File: config.mk
export PLATFORM = asap7
export DESIGN_NAME = dac_share_sched
export DESIGN_NICKNAME = d
export VERILOG_FILES = /design/src/rtl/dac_share_sched.sv
export SDC_FILE = /design/constraint.sdc
export NUM_CORES = 1
export LEC_CHECK = 0
export BUFFER_PORTS_ARGS = -buffer_cell BUFx2_ASAP7_75t_R
export CAP_MARGIN = 20
export CORE_ASPECT_RATIO = 1.25
export CORE_UTILIZATION = 45
export CORNER = TC
export DETAILED_ROUTE_END_ITERATION = 7
export PLACE_DENSITY = 0.69
export SLEW_MARGIN = 20
export SYNTH_ARGS = -nofsm -noshare
export SYNTH_HDL_FRONTEND = slang
export SYNTH_SLANG_ARGS = --single-unit
export TNS_END_PERCENT = 10
File: constraint.sdc
# times in ps, capacitances in fF
create_clock -name CLOCK_50 -period 397 [get_ports CLOCK_50]
set_input_delay 39.7 -clock CLOCK_50 [delete_from_list [all_inputs] [get_ports CLOCK_50]]
set_output_delay 39.7 -clock CLOCK_50 [all_outputs]
set_load 0.5 [all_outputs]
File: src/rtl/dac_share_sched.sv
// dac_share_sched: shares one SPI DAC serializer between two strobed sample
// sources. Each channel buffers one sample, and the serializer is granted
// round-robin. The block drives the serializer data/load, adds a channel-select
// bit, and keeps sticky overrun flags plus a saturating overrun count.
module dac_share_sched #(
  parameter int DW          = 10,
  parameter int BUSY_CYCLES = 1000,
  parameter int CW          = 11
) (
  input  logic          CLOCK_50,
  input  logic          reset,
  input  logic          strobe_a,
  input  logic [DW-1:0] data_a,
  input  logic          strobe_b,
  input  logic [DW-1:0] data_b,
  input  logic          en_b,
  input  logic          ovr_clr,
  output logic [DW-1:0] dac_data,
  output logic          dac_ch,
  output logic          dac_load,
  output logic          busy,
  output logic          ovr_a,
  output logic          ovr_b,
  output logic [7:0]    ovr_cnt
);

  typedef enum logic [1:0] {
    ST_IDLE,
    ST_LOAD,
    ST_BUSY
  } state_t;

  localparam logic [CW-1:0] BUSY_M1 = CW'(BUSY_CYCLES - 1);
  localparam logic          CH_A    = 1'b0;
  localparam logic          CH_B    = 1'b1;

  state_t        state_q, state_d;
  logic [CW-1:0] count_q, count_d;
  logic [DW-1:0] hold_a_q, hold_a_d;
  logic [DW-1:0] hold_b_q, hold_b_d;
  logic          pend_a_q, pend_a_d;
  logic          pend_b_q, pend_b_d;
  logic          last_q, last_d;
  logic [DW-1:0] dac_data_q, dac_data_d;
  logic          dac_ch_q, dac_ch_d;
  logic          dac_load_q, dac_load_d;
  logic          busy_q, busy_d;
  logic          ovr_a_q, ovr_a_d;
  logic          ovr_b_q, ovr_b_d;
  logic [7:0]    ovr_cnt_q, ovr_cnt_d;

  logic          pend_b_eff;
  logic          grant_a, grant_b;
  logic          ovr_ev_a, ovr_ev_b;
  logic [7:0]    cnt_base;
  logic [8:0]    cnt_sum;

  // Arbitration, transfer sequencing, sample buffering and overrun tracking.
  always_comb begin
    state_d    = state_q;
    count_d    = count_q;
    hold_a_d   = hold_a_q;
    hold_b_d   = hold_b_q;
    pend_a_d   = pend_a_q;
    pend_b_d   = pend_b_q;
    last_d     = last_q;
    dac_data_d = dac_data_q;
    dac_ch_d   = dac_ch_q;
    dac_load_d = 1'b0;
    busy_d     = busy_q;
    grant_a    = 1'b0;
    grant_b    = 1'b0;
    pend_b_eff = pend_b_q & en_b;

    unique case (state_q)
      ST_IDLE: begin
        if (pend_a_q && pend_b_eff) begin
          grant_a = (last_q == CH_B);
          grant_b = (last_q == CH_A);
        end else begin
          grant_a = pend_a_q;
          grant_b = pend_b_eff;
        end
        if (grant_a || grant_b) begin
          state_d    = ST_LOAD;
          busy_d     = 1'b1;
          count_d    = BUSY_M1;
          dac_data_d = grant_a ? hold_a_q : hold_b_q;
          dac_ch_d   = grant_b;
          last_d     = grant_b;
        end
      end
      ST_LOAD: begin
        dac_load_d = 1'b1;
        state_d    = ST_BUSY;
      end
      ST_BUSY: begin
        if (count_q == '0) begin
          busy_d  = 1'b0;
          state_d = ST_IDLE;
        end else begin
          count_d = count_q - CW'(1);
        end
      end
      default: state_d = ST_IDLE;
    endcase

    // A grant consumes the old hold value before a same-cycle strobe refills it,
    // so a strobe landing on its own channel's grant is not an overrun.
    ovr_ev_a = strobe_a & pend_a_q & ~grant_a;
    if (grant_a) pend_a_d = 1'b0;
    if (strobe_a) begin
      hold_a_d = data_a;
      pend_a_d = 1'b1;
    end

    ovr_ev_b = en_b & strobe_b & pend_b_q & ~grant_b;
    if (grant_b) pend_b_d = 1'b0;
    if (en_b && strobe_b) begin
      hold_b_d = data_b;
      pend_b_d = 1'b1;
    end
    if (!en_b) pend_b_d = 1'b0;

    // Clear first, then add this cycle's overruns so a coincident overrun wins.
    cnt_base  = ovr_clr ? 8'd0 : ovr_cnt_q;
    cnt_sum   = {1'b0, cnt_base} + {8'd0, ovr_ev_a} + {8'd0, ovr_ev_b};
    ovr_cnt_d = cnt_sum[8] ? 8'hFF : cnt_sum[7:0];
    ovr_a_d   = (ovr_a_q & ~ovr_clr) | ovr_ev_a;
    ovr_b_d   = (ovr_b_q & ~ovr_clr) | ovr_ev_b;
  end

  // State and output registers; reset leaves B as last grant so A wins the first tie.
  always_ff @(posedge CLOCK_50 or posedge reset) begin
    if (reset) begin
      state_q    <= ST_IDLE;
      count_q    <= '0;
      hold_a_q   <= '0;
      hold_b_q   <= '0;
      pend_a_q   <= 1'b0;
      pend_b_q   <= 1'b0;
      last_q     <= CH_B;
      dac_data_q <= '0;
      dac_ch_q   <= 1'b0;
      dac_load_q <= 1'b0;
      busy_q     <= 1'b0;
      ovr_a_q    <= 1'b0;
      ovr_b_q    <= 1'b0;
      ovr_cnt_q  <= '0;
    end else begin
      state_q    <= state_d;
      count_q    <= count_d;
      hold_a_q   <= hold_a_d;
      hold_b_q   <= hold_b_d;
      pend_a_q   <= pend_a_d;
      pend_b_q   <= pend_b_d;
      last_q     <= last_d;
      dac_data_q <= dac_data_d;
      dac_ch_q   <= dac_ch_d;
      dac_load_q <= dac_load_d;
      busy_q     <= busy_d;
      ovr_a_q    <= ovr_a_d;
      ovr_b_q    <= ovr_b_d;
      ovr_cnt_q  <= ovr_cnt_d;
    end
  end

  assign dac_data = dac_data_q;
  assign dac_ch   = dac_ch_q;
  assign dac_load = dac_load_q;
  assign busy     = busy_q;
  assign ovr_a    = ovr_a_q;
  assign ovr_b    = ovr_b_q;
  assign ovr_cnt  = ovr_cnt_q;

endmodule

# Word level (Yosys, flattened, before mapping)
# Cells that the tools add are included.
[totals] regBits=59 inputBits=26 output_inout_bits=23 wordCells=72
[op_classes] n_addsub=3 n_eq_ne=6 n_mux=24 bitwise=14 reduce_logical=11
[op_table] cell="2-to-1 mux 11 bit" count=2
[op_table] cell="case mux 11 bit (2 select lines)" count=1
[op_table] cell="2-to-1 mux 8 bit" count=2
[op_table] cell="2-to-1 mux 1 bit" count=14
[op_table] cell="logical NOT 11 bit" count=1
[op_table] cell="subtractor 11 x 1 -> 11 bit, second input constant" count=1
[op_table] cell="2-to-1 mux 10 bit" count=1
[op_table] cell="adder 8 x 1 -> 9 bit" count=1
[op_table] cell="adder 9 x 1 -> 9 bit" count=1
[op_table] cell="bitwise AND 1 bit" count=8
[op_table] cell="inequality test 2 bit, second input constant" count=3
[op_table] cell="case mux 2 bit (3 select lines)" count=1
[op_table] cell="AND reduction 3 bit" count=2
[op_table] cell="2-to-1 mux 2 bit" count=2
[op_table] cell="NOT 1 bit" count=4
[op_table] cell="AND reduction 2 bit" count=2
[op_table] cell="nonzero test 2 bit" count=2
[op_table] cell="inequality test 3 x 1 -> 1 bit, second input constant" count=1
[op_table] cell="== test 2 x 1 -> 1 bit, second input constant" count=1
[op_table] cell="== test 2 bit, second input constant" count=1
[op_table] cell="logical AND 1 bit" count=2
[op_table] cell="logical NOT 2 bit" count=1
[op_table] cell="bitwise OR 1 bit" count=2
[op_table] cell="case mux 1 bit (2 select lines)" count=1
[op_table] cell="logical OR 1 bit" count=1

# Longest topological paths before layout
# Gate-level depths: netlist of the first run.
[depth] depth_word=10 depth_mapped=9 depth_no_buf=9

# Least setup slack after synthesis of the first run
# OpenSTA, ideal clock, no wires.
[synth_timing] path_type="register to register" start="reg state_q[0]" end="reg ovr_cnt_q[0], in the netlist ovr_cnt[0]" arrival_ps=387.9 required_ps=369.5 setup_slack_ps=-18.4 stages_incl_launch_ff=9 synth_period_minus_slack_ps=415.4 cell_sequence="DFFASRHQNx1 > NAND2x1 > OR4x1 > AND3x1 > FAx1 > OR4x1 > OR4x1 > OR4x2 > NAND2x2"
[synth_between] elab_chain_cells=7 elab_cells_between_ends=10 classes_between="2 x add/sub; 3 x mux; 4 x bitwise; 1 x reduce/logical"
[synth_rtl] item="start, declared" line_no="37" text="state_t state_q, state_d;"
[synth_rtl] item="start signal, assigned" line_no="151" text="state_q <= state_d;"
[synth_rtl] item="logical NOT 2 bit *" line_no="75" text="unique case (state_q)"
[synth_rtl] item="2-to-1 mux 1 bit" line_no="75"
[synth_rtl] item="NOT 1 bit" line_no="110" text="ovr_ev_a = strobe_a & pend_a_q & ~grant_a;"
[synth_rtl] item="bitwise AND 1 bit" line_no="110"
[synth_rtl] item="adder 8 x 1 -> 9 bit" line_no="127" text="cnt_sum = {1'b0, cnt_base} + {8'd0, ovr_ev_a} + {8'd0, ovr_ev_b};"
[synth_rtl] item="adder 9 x 1 -> 9 bit *" line_no="127"
[synth_rtl] item="2-to-1 mux 8 bit *" line_no="128" text="ovr_cnt_d = cnt_sum[8] ? 8'hFF : cnt_sum[7:0];"
[synth_rtl] item="net ovr_cnt_d[0]" line_no="50" text="logic [7:0] ovr_cnt_q, ovr_cnt_d;"
[synth_rtl] item="end signal, assigned" line_no="164" text="ovr_cnt_q <= ovr_cnt_d;"
[synth_rtl] item="end, declared" line_no="50"
# The timed path passes the listed nets; every way through them passes the cells marked *.
# A chain may end at the register's enable or synchronous reset.

# Worst setup path in the final report of the first run
[layout_timing] start="reg pend_b_q" end="reg ovr_cnt_q[0], in the netlist ovr_cnt[0]"
[layout_between] elab_chain_cells=10 elab_cells_between_ends=16 classes_between="2 x add/sub; 7 x mux; 6 x bitwise; 1 x reduce/logical"
[layout_rtl] item="start, declared" line_no="42" text="logic pend_b_q, pend_b_d;"
[layout_rtl] item="start signal, assigned" line_no="156" text="pend_b_q <= pend_b_d;"
[layout_rtl] item="bitwise AND 1 bit" line_no="73" text="pend_b_eff = pend_b_q & en_b;"
[layout_rtl] item="logical AND 1 bit" line_no="77" text="if (pend_a_q && pend_b_eff) begin"
[layout_rtl] item="2-to-1 mux 1 bit" line_no="77"
[layout_rtl] item="2-to-1 mux 1 bit (2 in a row)" line_no="75"
[layout_rtl] item="NOT 1 bit" line_no="110"
[layout_rtl] item="bitwise AND 1 bit" line_no="110"
[layout_rtl] item="adder 8 x 1 -> 9 bit" line_no="127"
[layout_rtl] item="adder 9 x 1 -> 9 bit *" line_no="127"
[layout_rtl] item="2-to-1 mux 8 bit *" line_no="128"
[layout_rtl] item="net ovr_cnt_d[0]" line_no="50"
# The timed path passes the listed nets; every way through them passes the cells marked *. The select of a mux whose other input is x is not followed.

==> flow_metrics.py, run 1 <==
metrics = {
    "place": {
        "dp_cells": 468,
        "dp_hpwl_um": 595.3,
        "placedInstanceArea_um2": 52.75,
        "place_ws_ps": 11.90,
        "place_congestion": 0.5574,
        "port_buffers": 48,
    },
    "timing": {
        "fin_ws_ps": 12.58,
        "grt_setup_unrepaired": "false",
        "fin_worst_skew_ps": 3.521,
        "drv_slew": 0,
        "relSlewSlack_pct": 43.94,
        "fin_crit_sh_pct": 96.83,
        "period_needed_ps": 384.4,
        "hold_viol_final": 0,
        "finalSetupViolCount": 0,
        "worstMarginPinSlew_ps": 179.4,
        "max_freq_mhz": 2601,
    },
    "logic_synthesis": {
        "synthXorXnorAreaFrac_pct": 0.7138,
        "syn-cell-area_um2": 44.94,
        "yosys_warnings": 1,
        "ys_async_sr_fraction_pct": 100.0,
        "synth_comb_area_leader": "compound AO/OA/AOI/OAI gates",
        "synthFlopType": "DFFASRHQNx1",
        "yosysSeqAreaShare_pct": 49.77,
        "synth_compound_area_share_pct": 23.82,
        "yosys_register_bits": 59,
        "synth_area_leaders": "DFFASRHQNx1, NAND2x1, OA21x2",
        "synth_fa_ha_area_share_pct": 0.4543,
        "synth_area_per_cell_um2": 0.1560,
        "synth_top_cell_by_area": "DFFASRHQNx1",
        "netlist.area_leader.share_pct": 49.77,
        "synthCells": 288,
        "yosysUniqueCellTypes": 37,
        "synthSimpleGateAreaFrac_pct": 18.85,
    },
    "clocking": {
        "cts_tree": "built",
        "clock_path_buffers": 2,
        "cts_root_buf": "BUFx4",
        "htreeDepth": 3,
        "clock-sinks": 59,
        "clk_pin_slew_ps": 20,
        "cts.repair.resized": 0,
        "post-cts-setup-buffers": 0,
        "insertion_delay_ps": 61,
        "cts-buffers-inserted": 9,
    },
    "floorplanning": {
        "die_width_um": 10.94,
        "placement_rows": 41,
        "core_um2": 98.63,
        "initial_core_util_pct": 45.56,
        "die_y_um": 13.17,
        "io_pins": 49,
        "die-area_um2": 144.1,
    },
    "detailed_routing": {
        "first_pass_iters": 3,
        "route.detailed.drc": 0,
        "routed_via_density": 6.117,
        "wl_per_cell_um": 1.650,
        "ant_nets": 0,
        "drt-total-wl_um": 835,
        "vias": 3095,
        "drt-initial-drc-count": 74,
    },
    "power_and_ir_drop": {
        "p_leak_nw": 42.30,
        "total_power_mw": 0.3576,
        "power_density_mw_per_mm2": 6344,
        "ir_drop_v": 0.001676,
    },
    "grt": {
        "gr-usage-m4_pct": 2.467,
        "gr-total-overflow": 0,
        "grt_pass1_wl_mm": 1.362,
        "grt_max_degree": 43,
        "grt_usage_pct": 7.340,
        "top_usage_layer": "M2",
        "m3_usage_pct": 14.57,
        "grt_pass1_vias": 2986,
        "use_m2_pct": 15.60,
    },
    "critical_path": {
        "cp.required_ps": 439,
        "reg2reg_depth": 9,
        "worstSetupPathType": "flip-flop to flip-flop",
        "worst_ep_arrival_time_ps": 426,
        "crit-reg2reg-launch": "pend_b_q$_DFFE_PP0P_",
        "crit_fanout": 4,
        "critPathLaunchType": "flip-flop",
        "end_kind": "flip-flop",
        "regToRegEndpoint": "ovr_cnt[0]$_DFF_PP0_",
        "critPathLaunch": "pend_b_q$_DFFE_PP0P_",
        "r2r_setup_slack_ps": 13,
    },
    "finish": {
        "diodes": 0,
        "final_common_cell": "BUFx2",
        "stdcell_count": 506,
        "utilization_pct": 57.15,
        "drive_above_1_share_pct": 37.97,
        "areaGrowthSynthToFinish_pct": 25.44,
        "nNetsFinal": 446,
        "final_cell_mix": "BUFx2, DFFASRHQNx1, TIEHIx1",
        "fin_area_um2": 56.37,
    },
    "run_status": {
        "status": "complete, no violations",
    },
    "hold_path": {
        "hold_end": "ovr_cnt[4]$_DFF_PP0_",
        "hold_start": "ovr_clr",
        "worst_hold_path_type": "input pin to flip-flop",
        "min_path_cells": 2,
    },
    "job": {
        "maxCapViolCount": 0,
    },
}
cells by family after synthesis:
family | count (synthesis)
and+or+nand+nor | 90
AOI/OAI and AO/OA | 82
DFF | 59
buffers and inverters | 53
xor gates and xnor gates | 2
adders and majority gates | 1
other | 1
cell type report:
cell class                 instances  area, µm²
inverter                          41      1.808
tap                               82      2.391
fill                             532      42.27
multi-input combinational        175      19.76
timing repair buffer              74      5.453
clock buffer                      14      1.852
tie                               59      2.581
sequential                        59      22.37
clock inverter                     2     0.1604
per-stage QoR:
step	hold slack (ps)	TNS, ps
after CTS	0.2354	0
after global placement	56.52	0
final	2.369	0
after floorplan	46.44	-10.69
after global routing	0.4247	0
after detailed placement	56.86	0
critical path: stages, from the launching register on:
cell	delay, ps
DFFASRHQNx1	73
INVx1	26
AND3x1	28
OA21x2	24
AND2x2	24
FAx1	21
OR4x1	52
OR4x1	47
OR4x2	54
NAND2x2	14
sequential cells by signal, indices dropped and copies added, names as in the netlist:
signal,count
pend_a_q,1
hold_a_q,10
pend_b_q,1
ovr_b,1
dac_load,1
last_q,1
state_q,2
busy,1
dac_ch,1
count_q,11
ovr_cnt,8
dac_data,10
hold_b_q,10
ovr_a,1
report_power, final:
part           internal [mW]  switching, mW
combinational         0.0220         0.0243
sequential             0.149        0.00922
clock                 0.0887         0.0646
total                  0.259         0.0981
synth_stat cells, types with 3 or more instances:
master	n
OR5x1	4
NAND2x1	48
OAI21x1	6
BUFx2	9
OA21x2	37
NOR2x1	5
AO21x1	10
OR4x1	5
AND2x2	5
DFFASRHQNx1	59
OA211x2	3
AND4x1	5
AND3x1	5
AO31x2	14
OR3x1	6
INVx1	41
worst max-delay path by stage:
stage	endpoint	slack, ps	depth (start not counted)
3_5_place_dp	ovr_cnt[4]$_DFF_PP0_	12	9
3_3_place_gp	ovr_cnt[0]$_DFF_PP0_	21	9
6_report	ovr_cnt[0]$_DFF_PP0_	13	9
4_1_cts	ovr_cnt[0]$_DFF_PP0_	13	9
5_1_grt	ovr_cnt[0]$_DFF_PP0_	1	9
2_1_floorplan	ovr_cnt[0]$_DFF_PP0_	-6	8
timing repair:
action                                  CTS  global route
hold buffers                             19             3
endpoints found under the setup margin    0             0
hold endpoints to repair                 34             3
routing by layer:
layer	vias up	wire [µm]
M7	-	0
M6	0	0
M5	0	35
M4	33	70
M3	152	417
M2	1729	312
M1	1181	-
(Power assumes the default switching activity.)
==> run 2: changes to the inputs <==
--- a/config.mk
+++ b/config.mk
@@ -12,7 +12,7 @@
 export CORNER = TC
 export DETAILED_ROUTE_END_ITERATION = 7
 export PLACE_DENSITY = 0.69
-export SLEW_MARGIN = 20
+export REMOVE_ABC_BUFFERS = 1
 export SYNTH_ARGS = -nofsm -noshare
 export SYNTH_HDL_FRONTEND = slang
 export SYNTH_SLANG_ARGS = --single-unit
==> run 2 against run 1 <==
Against the previous run: utilization is 0.10 points higher; critical path depth unchanged; sequential cell count stayed put; clock power down 5%; non-clock buffer count rose by 4; power decreased by 2.4%; register-to-register slack better by 11 ps; final area is 0.18% higher; global-route usage down 0.27 points; via count is 1.8% lower; combinational power about the same; die area stayed put.
==> flow_metrics.py, run 2 (synthesis gave the netlist of run 1 again) <==
metrics = {
    "run_status": {
        "status": "complete, no violations",
    },
    "critical_path": {
        "worstSetupPathType": "flip-flop to flip-flop",
        "reg2reg_depth": 9,
        "end_kind": "flip-flop",
        "cp.required_ps": 441,
        "crit_fanout": 4,
        "worst_ep_arrival_time_ps": 417,
        "critPathLaunchType": "flip-flop",
    },
    "grt": {
        "grt_pass1_vias": 2941,
        "gr-total-overflow": 0,
        "grt_pass1_wl_mm": 1.324,
        "grt_usage_pct": 7.066,
        "grt_max_degree": 59,
    },
    "hold_path": {
        "worst_hold_path_type": "input pin to flip-flop",
        "min_path_cells": 2,
    },
    "detailed_routing": {
        "routed_via_density": 5.972,
        "ant_nets": 0,
        "drt-initial-drc-count": 64,
        "vias": 3040,
        "wl_per_cell_um": 1.538,
        "first_pass_iters": 3,
        "route.detailed.drc": 0,
        "drt-total-wl_um": 783,
    },
    "timing": {
        "grt_setup_unrepaired": "false",
        "finalSetupViolCount": 0,
        "max_freq_mhz": 2679,
        "relSlewSlack_pct": 37.79,
        "hold_viol_final": 0,
        "drv_slew": 0,
        "fin_ws_ps": 23.67,
        "fin_crit_sh_pct": 94.04,
        "fin_worst_skew_ps": 3.799,
        "worstMarginPinSlew_ps": 199.1,
        "period_needed_ps": 373.3,
    },
    "clocking": {
        "htreeDepth": 3,
        "cts_tree": "built",
        "clock_path_buffers": 2,
        "cts-buffers-inserted": 9,
        "clk_pin_slew_ps": 20,
        "post-cts-setup-buffers": 0,
        "cts.repair.resized": 0,
        "cts_root_buf": "BUFx4",
        "clock-sinks": 59,
        "insertion_delay_ps": 60,
    },
    "finish": {
        "drive_above_1_share_pct": 38.17,
        "final_cell_mix": "BUFx2, DFFASRHQNx1, TIEHIx1",
        "utilization_pct": 57.25,
        "stdcell_count": 509,
        "nNetsFinal": 450,
        "n_fill_cell": 545,
        "largest_reg_flops": 11,
        "diodes": 0,
        "top_register": "count_q",
        "final_common_cell": "BUFx2",
        "fin_area_um2": 56.47,
        "areaGrowthSynthToFinish_pct": 25.66,
    },
    "floorplanning": {
        "die-area_um2": 144.1,
        "core_um2": 98.63,
        "io_pins": 49,
        "initial_core_util_pct": 45.56,
        "die_width_um": 10.94,
        "placement_rows": 41,
        "die_y_um": 13.17,
    },
    "job": {
        "maxCapViolCount": 0,
    },
    "place": {
        "place_congestion": 0.5460,
        "place_ws_ps": 19.38,
        "dp_hpwl_um": 578.4,
        "placedInstanceArea_um2": 52.87,
        "port_buffers": 48,
        "dp_cells": 470,
    },
    "power_and_ir_drop": {
        "power_density_mw_per_mm2": 6181,
        "ir_drop_v": 0.002015,
        "p_leak_nw": 42.55,
    },
}
-- run 2: cell count changes in the layout (fill, tap and decap cells not counted) --
cell / delta
BUFx8: -2
INVx3: -1
BUFx3: +2
BUFx2: +4
NAND2x2: -1
BUFx10: +1
NAND2x1: +1
INVx4: -1
-- run 2: worst paths after layout --
kind                       slack (ps)            startpoint                 endpoint
max reg2reg                        24  pend_b_q$_DFFE_PP0P_     ovr_cnt[0]$_DFF_PP0_
min in group asynchronous           6                 reset       last_q$_DFFE_PP1P_
max in group asynchronous         277                 reset  hold_b_q[8]$_DFFE_PP0P_
min                                 4              strobe_a          ovr_a$_DFF_PP0_
min reg2reg                        57    dac_ch$_DFFE_PP0P_       dac_ch$_DFFE_PP0P_
max                                24  pend_b_q$_DFFE_PP0P_     ovr_cnt[0]$_DFF_PP0_
-- run 2: cell type report --
type | instances | area (µm²) | share of cell area, %
clock buffer | 15 | 1.852 | 3.279
inverter | 41 | 1.808 | 3.202
multi-input combinational | 175 | 19.70 | 34.88
sequential | 59 | 22.37 | 39.61
tap | 82 | 2.391 | 4.234
tie | 59 | 2.581 | 4.570
timing repair buffer | 78 | 5.774 | 10.22
-- run 2: through the flow --
stage	hold WS [ps]	setup TNS, ps	power [mW]
6_report	4.035	0	0.3491
3_5_place_dp	38.74	0	0.2038
4_1_cts	0.02149	0	0.3498
5_1_grt	0.8354	0	0.3606
2_1_floorplan	36.07	-224.0	0.1919
3_3_place_gp	38.66	0	0.2033
-- run 2: critical path, stage by stage, from the launching register on --
cell	delay (ps)
DFFASRHQNx1	73
INVx1	25
AND3x1	28
OA21x2	24
AND2x2	23
FAx1	20
OR4x1	45
OR4x1	46
OR4x2	58
NAND2x2	14
-- run 2: report_power, final --
part | total (mW) | leakage [nW] | switching [mW] | internal, mW
clock network | 0.145 | 2.37 | 0.0601 | 0.0853
logic | 0.0460 | 29.3 | 0.0238 | 0.0222
registers | 0.158 | 10.8 | 0.00876 | 0.149
total | 0.349 | 42.5 | 0.0926 | 0.256
-- run 2: layer usage --
metal  track usage [%]  vias up  wire length (µm)
M1                   -     1188                 -
M2               14.65     1687               297
M3               14.44      125               399
M4               2.301       40                54
M5               3.279        0                32
M6                   0        0                 0
M7                   0        -                 0
-- run 2: what timing repair did --
| item | CTS | global route |
|---|---|---|
| endpoints found under the setup margin | 0 | 0 |
| hold buffers | 18 | 6 |
| hold endpoints to repair | 17 | 6 |
